`config.mk`:
```
export PLATFORM = asap7
export DESIGN_NAME = approx_add_sched
export DESIGN_NICKNAME = d
export VERILOG_FILES = /design/src/rtl/approx_add_sched.sv
export SDC_FILE = /design/constraint.sdc
export NUM_CORES = 1
export LEC_CHECK = 0
export BUFFER_PORTS_ARGS = -buffer_cell BUFx2_ASAP7_75t_R
export CAP_MARGIN = 0
export CORE_MARGIN = 1.2
export CORE_UTILIZATION = 55
export CORNER = TC
export CTS_CLUSTER_DIAMETER = 50
export DETAILED_ROUTE_END_ITERATION = 7
export GPL_TIMING_DRIVEN = 0
export PLACE_DENSITY_LB_ADDON = 0.25
export SLEW_MARGIN = 20
export SYNTH_ARGS = -nofsm -noshare
export SYNTH_HDL_FRONTEND = slang
export SYNTH_SLANG_ARGS = --single-unit
```
`constraint.sdc`:
```
# times in ps, capacitances in fF
create_clock -name clk -period 540 [get_ports clk]
set_input_delay 135 -clock clk [delete_from_list [all_inputs] [get_ports clk]]
set_output_delay 135 -clock clk [all_outputs]
set_load 2 [all_outputs]
```
`src/rtl/approx_add_sched.sv`:
```
// Two-requester round-robin scheduler onto one shared exact/approximate adder.
// The result sits in a single valid/ready register; approximate accepts are counted.
module approx_add_sched #(
  parameter int unsigned N = 16,
  parameter int unsigned P = 8
) (
  input  logic         clk,
  input  logic         rst_n,
  input  logic         req0_valid,
  output logic         req0_ready,
  input  logic [N-1:0] req0_x,
  input  logic [N-1:0] req0_y,
  input  logic         req0_exact,
  input  logic         req1_valid,
  output logic         req1_ready,
  input  logic [N-1:0] req1_x,
  input  logic [N-1:0] req1_y,
  input  logic         req1_exact,
  output logic         out_valid,
  input  logic         out_ready,
  output logic [N:0]   out_sum,
  output logic         out_id,
  output logic         out_exact,
  output logic [15:0]  approx_cnt
);

  localparam logic StEmpty = 1'b0;
  localparam logic StFull  = 1'b1;

  logic        state_q, state_d;
  logic        ptr_q, ptr_d;
  logic [N:0]  sum_q, sum_d;
  logic        id_q, id_d;
  logic        exact_q, exact_d;
  logic [15:0] cnt_q, cnt_d;

  logic         can_accept, win, accept;
  logic [N-1:0] sel_x, sel_y;
  logic         sel_exact;
  logic         c;
  logic [P-1:0] lo_sum;
  logic [N-P:0] hi_sum;
  logic [N:0]   approx_sum, exact_sum;

  assign can_accept = (state_q == StEmpty) | out_ready;

  // A lone requester wins outright; on contention the pointer decides.
  assign win = (req0_valid & req1_valid) ? ptr_q : req1_valid;

  // rst_n gating keeps both readies low for the whole reset window.
  assign req0_ready = rst_n & can_accept & req0_valid & ~win;
  assign req1_ready = rst_n & can_accept & req1_valid & win;
  assign accept     = req0_ready | req1_ready;

  assign sel_x     = win ? req1_x     : req0_x;
  assign sel_y     = win ? req1_y     : req0_y;
  assign sel_exact = win ? req1_exact : req0_exact;

  assign exact_sum = {1'b0, sel_x} + {1'b0, sel_y};

  // Lower-part approximation: the top two low bits absorb the carry, the rest read as ones.
  assign c = sel_x[P-1] & sel_y[P-1];

  always_comb begin
    lo_sum      = '1;
    lo_sum[P-2] = sel_x[P-2] | sel_y[P-2];
    lo_sum[P-1] = c ? (sel_x[P-2] & sel_y[P-2]) : (sel_x[P-1] | sel_y[P-1]);
  end

  assign hi_sum     = {1'b0, sel_x[N-1:P]} + {1'b0, sel_y[N-1:P]} + {{(N-P){1'b0}}, c};
  assign approx_sum = {hi_sum, lo_sum};

  always_comb begin
    state_d = state_q;
    ptr_d   = ptr_q;
    sum_d   = sum_q;
    id_d    = id_q;
    exact_d = exact_q;
    cnt_d   = cnt_q;
    if (accept) begin
      state_d = StFull;
      ptr_d   = ~win;
      sum_d   = sel_exact ? exact_sum : approx_sum;
      id_d    = win;
      exact_d = sel_exact;
      if (!sel_exact && (cnt_q != 16'hFFFF)) begin
        cnt_d = cnt_q + 16'd1;
      end
    end else if ((state_q == StFull) && out_ready) begin
      state_d = StEmpty;
    end
  end

  always_ff @(posedge clk) begin
    if (!rst_n) begin
      state_q <= StEmpty;
      ptr_q   <= 1'b0;
      sum_q   <= '0;
      id_q    <= 1'b0;
      exact_q <= 1'b0;
      cnt_q   <= '0;
    end else begin
      state_q <= state_d;
      ptr_q   <= ptr_d;
      sum_q   <= sum_d;
      id_q    <= id_d;
      exact_q <= exact_d;
      cnt_q   <= cnt_d;
    end
  end

  assign out_valid  = (state_q == StFull);
  assign out_sum    = sum_q;
  assign out_id     = id_q;
  assign out_exact  = exact_q;
  assign approx_cnt = cnt_q;

endmodule

```
==> results of run 1 <==
[sequential cells by signal, summed over array words and instances, names as in the netlist]
signal / cells
ptr_q: 1
out_sum: 17
out_valid: 1
out_exact: 1
approx_cnt: 16
out_id: 1
[through the flow]
stage	std cells	setup WS, ps	util, %
floorplan	481	68.9	-
global placement	660	26.2	67.6
detailed placement	660	25.6	67.6
CTS	668	50.3	68.4
global route	668	40.1	68.4
finish	668	47.1	68.4
[power by group]
part | internal [W] | switching, W
combinational | 0.0000708 | 0.0000666
sequential | 0.0000877 | 0.00000271
clock | 0.0000267 | 0.0000267
[worst paths after layout]
path              startpoint           to  slack (ps)  depth (start not counted)
hold reg to reg   out_sum[7]   out_sum[7]          65                          2
setup reg to reg       ptr_q  out_sum[16]         108                         11
hold / removal    out_sum[7]   out_sum[7]          65                          2
setup / recovery  req1_valid   req0_ready          47                          7
[worst max-delay path: cells and delay by family]
kind / cells / cell delay [ps]
buffers and inverters: 5 / 154
AOI/OAI and AO/OA: 1 / 34
and+or+nand+nor: 1 / 30
[area by class of cell]
cell class | count | area, um2 | area share, %
multi-input cells | 374 | 40.9 | 61.6
flip-flops and latches | 37 | 10.8 | 16.2
repair buffers | 107 | 7.80 | 11.7
well taps | 72 | 2.10 | 3.16
plain buffers | 25 | 2.01 | 3.03
inverters | 45 | 1.97 | 2.96
clock buffers | 8 | 0.846 | 1.27
[synth_stat cells, drive strengths merged, types with 2 or more instances]
cell,count
AO21,48
INV,45
OA21,43
AND3,37
DFFHQN,37
AND2,25
BUF,25
NAND2,24
OR3,23
XNOR2,23
OA211,22
AND4,19
OR2,18
XOR2,16
OR4,15
OAI21,11
AO221,7
NOR2,7
AOI211,5
OA22,5
AOI21,4
NOR3,3
OA31,3
OR5,3
AND5,2
AO31,2
AOI221,2
[routing by layer]
metal	routed length, um	share of wire (%)
M2	469	34
M3	667	49
M4	167	12
M5	62	4.5
M6	0	0
M7	0	0
[logic make-up after synthesis]
| logic type | share of synthesized area (%) |
|---|---|
| compound gates | 31.7 |
| xor+xnor | 11.2 |
| fa+ha+maj | 0.602 |
| buf+inv | 7.14 |
| flops | 19.4 |
| simple gates | 29.9 |
==> results.md, run 1 <==
- The flow ran to the end, and the final reports show no timing, DRC or antenna violations.
- The cell sitting at the root of the clock tree is a BUFx2_ASAP7_75t_R.
- The M2 track demand over resource is 22.3%.
- For this run, the number of Yosys warnings is 1.
- The top cell type by area accounts for 19.4% of the synthesized area.
- The design draws 0.000281 W.
- Global routing used 2.84% of the available M4 tracks.
- After detailed routing, the average wire length per cell comes to 2.05 um.
- The library cell contributing the largest single delay on the critical path is BUFx2_ASAP7_75t_R.
- The fraction of synthesis flops using an asynchronous set or reset pin is 0%.
- The most heavily used metal layer in global routing is M3.
- The total routed wirelength is 1370 um.
- The number of different library cells used by synthesis comes to 39.
- In this run the deepest clock path goes through 2 buffers.
- Max-cap violations in this run came to 0.
- The tightest hold path in the finished design has a slack of 65.2 ps.
- The average instance area after synthesis is 0.116 um2.
- Setup repair after global routing left no endpoint under its margin.
- Along the worst path, the maximum fanout reaches 10.
- The wire length of the first global-routing pass is 2140 um.
- The final layout contains 667 nets.
- TritonCTS built the clock tree.
- The H-tree was split into 2 levels.
- After technology mapping, the gate count stands at 481.
- Entering global routing, the biggest net connects 12 pins.
- The share of post-route cells with drive strength above 1 is 50.5%.
- Post-CTS timing repair inserted 0 buffers for setup.
- The number of global-route vias before repair is 4832.
- The nature of the critical path endpoint is an output pin.
- The signal on the critical path passes through BUFx2, INVx1, AO21x1, BUFx2, BUFx2, AND3x1, BUFx2.
- The number of hold violations in the final report is 0.
- The synthesized netlist occupies a cell area of 55.7 um2.
- The number of nets in the synthesized netlist is 553.
- The clock transition at the registers of the reported paths is 36 ps.
- The number of violations reported at the end of detailed-routing iteration 0 is 101.
- After routing, the total negative slack on setup checks comes to 0 ps.
- The total overflow left after global routing is 0.
- STA classifies the critical path startpoint as an input port.
- The detail route stage leaves a number of antenna-violating nets equal to 0.
- The number of filler instances in the final layout is 579.
- The overall routing resource usage is 10.5%.
- The final critical path takes up 91.3% of the cycle.
- The most area-hungry cell type in the Yosys netlist is DFFHQNx1_ASAP7_75t_R.
- The post-CTS resize count is 0.
- The number of buffers inserted during clock tree synthesis is 5.
- The delay of the slowest cell on the worst path is 42 ps.
- The share of the Yosys chip area taken by registers is 19.4%.
- The worst voltage drop across the vdd grid is 2.30 mV.
- The antenna diode count is 0.
- The count of pins on the block boundary is 109.
- The vertical extent of the die is 12.5 um.
- For this run, the top clock speed supported by timing is 2030 MHz.
- The number of pins with negative max-slew slack in the final report was 0.
- The shortest period the worst path allows is 493 ps.
- The critical path is of the in2out type.
- The signed area change from the synthesized netlist to the final layout is 19.3%.
- At the pin with the least slew margin, the transition time is 58.7 ps.
- The detailed-route via count is 4985.
- The width of the die is 12.5 um.
- The most common cell after layout, fill and taps aside is BUFx2_ASAP7_75t_R.
- The congestion estimate from routability-driven global placement came to 0.569.
- The post-detailed-placement cell area is 65.6 um2.
- In this run the worst hold path is classified as reg2reg.
- For the worst setup path, the data required time is 405 ps.
- After detailed routing, the number of remaining DRC violations is 0.
- The total number of placement rows is 36.
- Leaving out fill and tap cells, the most frequent cells in the layout are BUFx2_ASAP7_75t_R, AO21x1_ASAP7_75t_R, INVx1_ASAP7_75t_R.
- For this configuration, the core starts out at a cell density of 57.4%.
- The M3 track utilization from global routing is 22.4%.
- The routed via count divided by cell count is 7.46.
- The leakage power of the design is 56.0 nW.
- The die area is 155 um2.
- Dividing total power by cell area gives a power density of 4230 nW/um2.
- The sink count of the clock tree is 37.
- In this run, post-CTS hold repair placed 0 buffers.
- Setup violations remaining at the end of the flow were counted as 0.
- The count of buffers added on input and output ports is 107.
- Synthesis inferred 37 register bits.
- The detailed-routing iteration count for the pre-antenna-repair pass is 3.
- The arrival time at the worst endpoint is 358 ps.
- Ranked by total cell area, the synthesized netlist is headed by DFFHQNx1_ASAP7_75t_R, OA21x2_ASAP7_75t_R, AO21x1_ASAP7_75t_R.
- The clock reaches the later pin of the worst-skew pair after 53 ps.
- The worst relative slew slack is 81.6%.
- The cell seen most often among critical-path stages is BUFx2_ASAP7_75t_R.
- Summing all non-filler instances in the final layout gives an area of 66.5 um2.
- The primary flip-flop cell chosen by synthesis mapping is DFFHQNx1_ASAP7_75t_R.
- For the final database, setup skew stands at 5.27 ps.
- The floorplan step defined a core boundary enclosing 97.1 um2.
- The HPWL reported at the end of detailed placement is 1150 um.
Power figures use the tool's default switching activity.
==> inputs of run 2 (changes only) <==
GPL_TIMING_DRIVEN = not set   (was 0)
==> results.md, run 2 (synthesis gave the netlist of run 1 again) <==
- The worst setup path is launched from an input port.
- The flow ran to the end, and the final reports show no timing, DRC or antenna violations.
- The area of the placeable core is 97.1 um2 (unchanged).
- The final estimated routing congestion in global placement is 0.538 (-5.4%).
- The post-CTS resize count is 0 (unchanged).
- The vertical extent of the die is 12.5 um (unchanged).
- TritonCTS built the clock tree.
- The clock latency at the later pin of the worst-skew pair is 54 ps (about the same).
- The routed via count divided by cell count is 7.50 (+0.44%).
- The initial core utilization is 57.4% (unchanged).
- The most heavily used metal layer in global routing is M2.
- The power density normalized to cell area came to 4170 nW/um2 (-1.5%).
- The final number of setup-violating endpoints is 0 (unchanged).
- The final clock skew is 5.27 ps (+0.00384 ps).
- The class of the most critical setup path is in2reg.
- The die area is 155 um2 (unchanged).
- The worst min-delay path category is reg2reg.
- The global-route congestion overflow total is 0 (unchanged).
- The flip-flop count of the largest register, all copies and words added is 17 (unchanged).
- The number of filler instances in the final layout is 554 (-4.3%).
- The total number of placement rows was 36 (unchanged).
- The number of violations reported at the end of detailed-routing iteration 0 came to 54 (-47%).
- The M2 track demand over resource is 22.6% (+0.31 points).
- The setup TNS after final layout is 0 ps (unchanged).
- The total routed wirelength is 1310 um (-4.5%).
- The wire length of the first global-routing pass is 2080 um (-2.7%).
- The max-capacitance violation count is 0 (unchanged).
- The maximum number of pins on one net before global-route repair came to 42 (+30).
- The overall routing resource usage was 10.0% (-0.44 points).
- The final standard cell utilization of the core is 67.1% (-1.3 points).
- The number of global-route vias before repair came to 4604 (-4.7%).
- The arrival time at the worst endpoint is 490 ps (+133 ps).
- The instance count after placement with tap cells included was 644 (-2.4%).
- The clock transition at the registers of the reported paths is 38 ps (+2 ps).
- The data required time of the worst path is 580 ps (+175 ps).
- The antenna diode count is 0 (unchanged).
- The number of nets in the layout was 651 (-2.4%).
- The pre-CTS worst setup slack came to 35.7 ps (+10.1 ps).
- The worst setup path is captured at a register.
- The highest fanout seen on the critical path is 26 (+16).
- The signed area change from the synthesized netlist to the final layout is 17.0%.
- The number of pins with negative max-slew slack in the final report is 0 (unchanged).
- The buffer levels on the longest clock path is 2 (unchanged).
- The post-CTS setup repair buffer count is 0 (unchanged).
- The routed wire length per instance is 2.00 um (-2.2%).
- The count of nets left with antenna violations after detail routing is 0 (unchanged).
- Leaving out fill and tap cells, the most frequent cell in the layout is BUFx2_ASAP7_75t_R.
- In the layout the commonest cells are BUFx2_ASAP7_75t_R, AO21x1_ASAP7_75t_R, INVx1_ASAP7_75t_R.
- The remaining routing DRC violations was 0 (unchanged).
- The width of the die is 12.5 um (unchanged).
- The M4 routing resource usage after global routing was 2.79% (-0.052 points).
- The detailed-route via count is 4887 (-2.0%).
- The transition at the pin with the smallest max-transition slack is 160 ps (+101 ps).
- The HPWL reported at the end of detailed placement is 1090 um (-5.0%).
- The maximum frequency from static timing analysis was 2220 MHz (+9.4%).
- Setup repair after global routing left no endpoint under its margin.
- The count of pins on the block boundary is 109 (unchanged).
- The quantity of hold-fixing buffers added after cts is 0 (unchanged).
- The detailed-routing iteration count for the pre-antenna-repair pass was 3 (unchanged).
- The number of hold violations in the final report is 0 (unchanged).
- The count of H-tree levels built during CTS is 2 (unchanged).
- The M3 track utilization from global routing is 20.7% (-1.7 points).
- The leakage power of the design is 54.7 nW (-2.2%).
- The number of buffers inserted during clock tree synthesis was 5 (unchanged).
- The number of standard cells in the final layout excluding fillers is 652 (-2.4%).
- The share of post-route cells with drive strength above 1 is 49.1% (-1.4 points).
- The root buffer cell is BUFx2_ASAP7_75t_R.
- The worst voltage drop across the vdd grid is 1.98 mV (-14%).
- The worst relative slew slack is 50.0% (-32 points).
- The count of buffers inserted at the top-level ports is 108 (+0.93%).
- The sink count of the clock tree is 37 (unchanged).
- The shortest period the worst path allows is 451 ps (-42.3 ps).
- The post-route fraction of the period consumed by the critical path is 83.4% (-7.8 points).
- The final worst setup slack is 89.4 ps (+42.3 ps).
run 2: changes by cell type in the layout (fill, tap and decap cells not counted):
cell / before / now
INVx3_ASAP7_75t_R: 0 / 2
BUFx10_ASAP7_75t_R: 2 / 1
BUFx2_ASAP7_75t_R: 133 / 113
BUFx3_ASAP7_75t_R: 3 / 6
run 2: report_power, final:
part / leakage [nW] / internal [W] / switching [W]
sequential: 8.27 / 0.0000876 / 0.00000276
combinational: 45.6 / 0.0000691 / 0.0000653
clock: 0.801 / 0.0000187 / 0.0000282
run 2: final timing paths:
kind | endpoint | slack [ps] | from | cells past startpoint
min | out_sum[7] | 65 | out_sum[7] | 2
max | approx_cnt[14] | 89 | req1_valid | 10
max reg2reg | out_sum[16] | 112 | ptr_q | 9
min reg2reg | out_sum[7] | 65 | out_sum[7] | 2
run 2: stage by stage:
step,hold WS [ps],power [W],cell area [um2]
floorplan,64.2,0.000200,55.7
global placement,66.3,0.000226,64.5
detailed placement,67.1,0.000228,64.5
CTS,65.5,0.000271,65.2
global route,67.5,0.000280,65.2
finish,65.2,0.000272,65.2
run 2: metal layers:
layer | wire [um] | up-vias
M7 | 0 | -
M6 | 0 | 0
M5 | 51 | 0
M4 | 154 | 56
M3 | 627 | 342
M2 | 472 | 2559
M1 | - | 1930
run 2: worst max-delay path, stage by stage:
cell,delay (ps)
BUFx2_ASAP7_75t_R,17
INVx1_ASAP7_75t_R,37
BUFx6f_ASAP7_75t_R,41
OR3x1_ASAP7_75t_R,33
AND4x2_ASAP7_75t_R,49
NAND2x1_ASAP7_75t_R,25
OR5x1_ASAP7_75t_R,64
OR3x1_ASAP7_75t_R,39
NAND2x1_ASAP7_75t_R,12
OA211x2_ASAP7_75t_R,28
run 2: final cells by class:
type / count / area (um2) / area share, %
clock buffers: 6 / 0.569 / 0.872
clock inverters: 2 / 0.146 / 0.224
inverters: 45 / 1.97 / 3.02
multi-input cells: 374 / 40.9 / 62.8
flip-flops and latches: 37 / 10.8 / 16.5
well taps: 72 / 2.10 / 3.22
repair buffers: 116 / 8.69 / 13.3
==> inputs of run 3 (changes only) <==
CORE_UTILIZATION = 50   (was 55)
clock period = 401 ps   (was 540 ps; I/O delays follow)
==> results.md, run 3 (synthesis gave the netlist of run 1 again) <==
- From synthesis to final layout, the design area changed by 26.2%.
- The wire length of the first global-routing pass is 2160 um (+3.6%).
- The maximum frequency from static timing analysis is 2580 MHz.
- The detailed-routing iteration count for the pre-antenna-repair pass is 4 (+1).
- The final standard cell utilization of the core is 65.4% (-1.7 points).
- The overall routing resource usage is 9.62% (-0.42 points).
- The number of violations reported at the end of detailed-routing iteration 0 is 113 (+110%).
- The final number of setup-violating endpoints is 0 (unchanged).
- The remaining routing DRC violations is 0 (unchanged).
- The library cells used most frequently in the layout, excluding fill and tap cells, are BUFx2_ASAP7_75t_R, BUFx3_ASAP7_75t_R, AO21x1_ASAP7_75t_R.
- The number of pins with negative max-slew slack in the final report is 0 (unchanged).
- The worst register-to-register path begins at ptr_q.
- The count of nets left with antenna violations after detail routing is 0 (unchanged).
- The run finished with clean final reports.
- The vertical extent of the die is 13.0 um (+3.9%).
- The antenna diode count is 0 (unchanged).
- The pre-CTS worst setup slack is -37.2 ps (-72.9 ps).
- TritonCTS built the clock tree.
- The max-capacitance violation count came to 0 (unchanged).
- The arrival time at the worst endpoint came to 440 ps (-51 ps).
- The most critical setup path has its endpoint at out_sum[12].
- The die area is 168 um2 (+8.0%).
- The depth of the worst register-to-register path is 11 (+2).
- The number of global-route vias before repair is 4869 (+5.8%).
- The HPWL reported at the end of detailed placement is 1150 um (+5.4%).
- The critical path is of the reg2reg type.
- The quantity of hold-fixing buffers added after cts came to 0 (unchanged).
- The clock latency at the later pin of the worst-skew pair is 53 ps (about the same).
- The width of the die is 13.0 um (+3.9%).
- The transition at the pin with the smallest max-transition slack is 81.2 ps (-78.8 ps).
- The internal reg-to-reg setup slack was 14 ps (-99 ps).
- The final estimated routing congestion in global placement was 0.575 (+7.0%).
- The number of hold violations in the final report is 0 (unchanged).
- The buffer levels on the longest clock path came to 2 (unchanged).
- The post-CTS resize count is 0 (unchanged).
- The launch point of the critical path is ptr_q.
- Setup repair after global routing left no endpoint under its margin.
- The sink count of the clock tree is 37 (unchanged).
- The count of buffers inserted at the top-level ports came to 108 (unchanged).
- The routed wire length per instance is 1.90 um (-5.2%).
- The count of H-tree levels built during CTS is 2 (unchanged).
- The number of nets in the layout is 703 (+8.0%).
- The power after layout is 0.000392 W (+44%).
- The post-CTS setup repair buffer count was 0 (unchanged).
- The smallest clock period supported by the final layout is computed as 387 ps.
- The detailed-route via count is 5066 (+3.7%).
- The final clock skew was 5.25 ps (-0.0287 ps).
- The share of post-route cells with drive strength above 1 was 53.8% (+4.7 points).
- The nature of the critical path endpoint is a register.
- The data required time of the worst path was 453 ps (-126 ps).
- The maximum number of pins on one net before global-route repair is 34 (-19%).
- The total routed wirelength is 1340 um (+3.0%).
- The clock transition at the registers of the reported paths is 34 ps (-3 ps).
- The global-route congestion overflow total is 0 (unchanged).
- The count of pins on the block boundary is 109 (unchanged).
- The flip-flop count of the largest register, all copies and words added is 17 (unchanged).
- The startpoint identified for the worst hold timing path is out_sum[7].
- The endpoint identified for the worst register-to-register timing path is out_sum[12].
- The post-route fraction of the period consumed by the critical path is 96.6%.
- The worst voltage drop across the vdd grid is 3.72 mV (+88%).
- The worst setup path is launched from a register.
- The total number of placement rows is 38 (+5.6%).
- The worst min-delay path category is reg2reg.
- The power density normalized to cell area is 5570 nW/um2 (+34%).
- The area of the placeable core came to 107 um2 (+11%).
- The root buffer cell is BUFx2_ASAP7_75t_R.
- The leakage power of the design was 61.8 nW (+13%).
- The number of filler instances in the final layout is 598 (+7.9%).
- The final worst setup slack was 13.7 ps (-75.7 ps).
- The worst relative slew slack is 74.6% (+25 points).
- The routed via count divided by cell count came to 7.16 (-4.5%).
- The highest fanout seen on the critical path came to 20 (-23%).
- The number of buffers inserted during clock tree synthesis is 5 (unchanged).
- The library cell used most frequently in the layout, excluding fill and tap cells, is BUFx2_ASAP7_75t_R.
- The initial core utilization is 51.8% (-5.5 points).
## run 3: metrics by stage
stage | hold slack [ps] | setup TNS, ps | area, um2 | instances
after floorplan | 64.2 | -103 | 56.1 | 481
after global placement | 66.1 | -318 | 69.5 | 700
after detailed placement | 65.9 | -404 | 69.5 | 700
after CTS | 65.1 | 0 | 70.3 | 708
after global routing | 69.4 | 0 | 70.3 | 708
final | 64.7 | 0 | 70.3 | 708
## run 3: where the power goes
part | switching, W | internal [W] | total (W)
Sequential | 0.00000339 | 0.000118 | 0.000121
Combinational | 0.0000922 | 0.000110 | 0.000202
Clock | 0.0000363 | 0.0000321 | 0.0000684
Total | 0.000132 | 0.000260 | 0.000392
## run 3: routing by layer
layer,vias up,wire length (um),GRT usage [%]
M1,2034,-,-
M2,2638,500,21.2
M6,0,0,0
M3,348,638,20.0
M7,-,0,0
M4,46,157,2.84
M5,0,47,2.53
## run 3: layout make-up
type,instances,area [um2],area share [%]
inverter,45,1.97,2.80
sequential,37,10.8,15.3
multi-input combinational,374,41.1,58.4
clock buffer,8,0.802,1.14
tap,76,2.22,3.15
timing repair buffer,168,13.5,19.2
## run 3: worst max-delay path: stages (launching register included)
cell and delay (ps):
DFFHQNx1_ASAP7_75t_R 66, BUFx3_ASAP7_75t_R 30, NAND2x2_ASAP7_75t_R 19, BUFx6f_ASAP7_75t_R 27, AO21x1_ASAP7_75t_R 29, AOI211x1_ASAP7_75t_R 29
OA211x2_ASAP7_75t_R 50, OR3x1_ASAP7_75t_R 30, OA22x2_ASAP7_75t_R 29, BUFx3_ASAP7_75t_R 20, AO21x1_ASAP7_75t_R 19, AO221x1_ASAP7_75t_R 30
## run 3: how the worst min path moves through the flow
stage / cells after the start / slack (ps) / end
2_1_floorplan: 2 / 64 / out_sum[11]
3_3_place_gp: 2 / 66 / out_sum[11]
3_5_place_dp: 2 / 66 / out_sum[7]
4_1_cts: 2 / 65 / out_sum[7]
5_1_grt: 2 / 69 / out_sum[7]
6_report: 2 / 65 / out_sum[7]
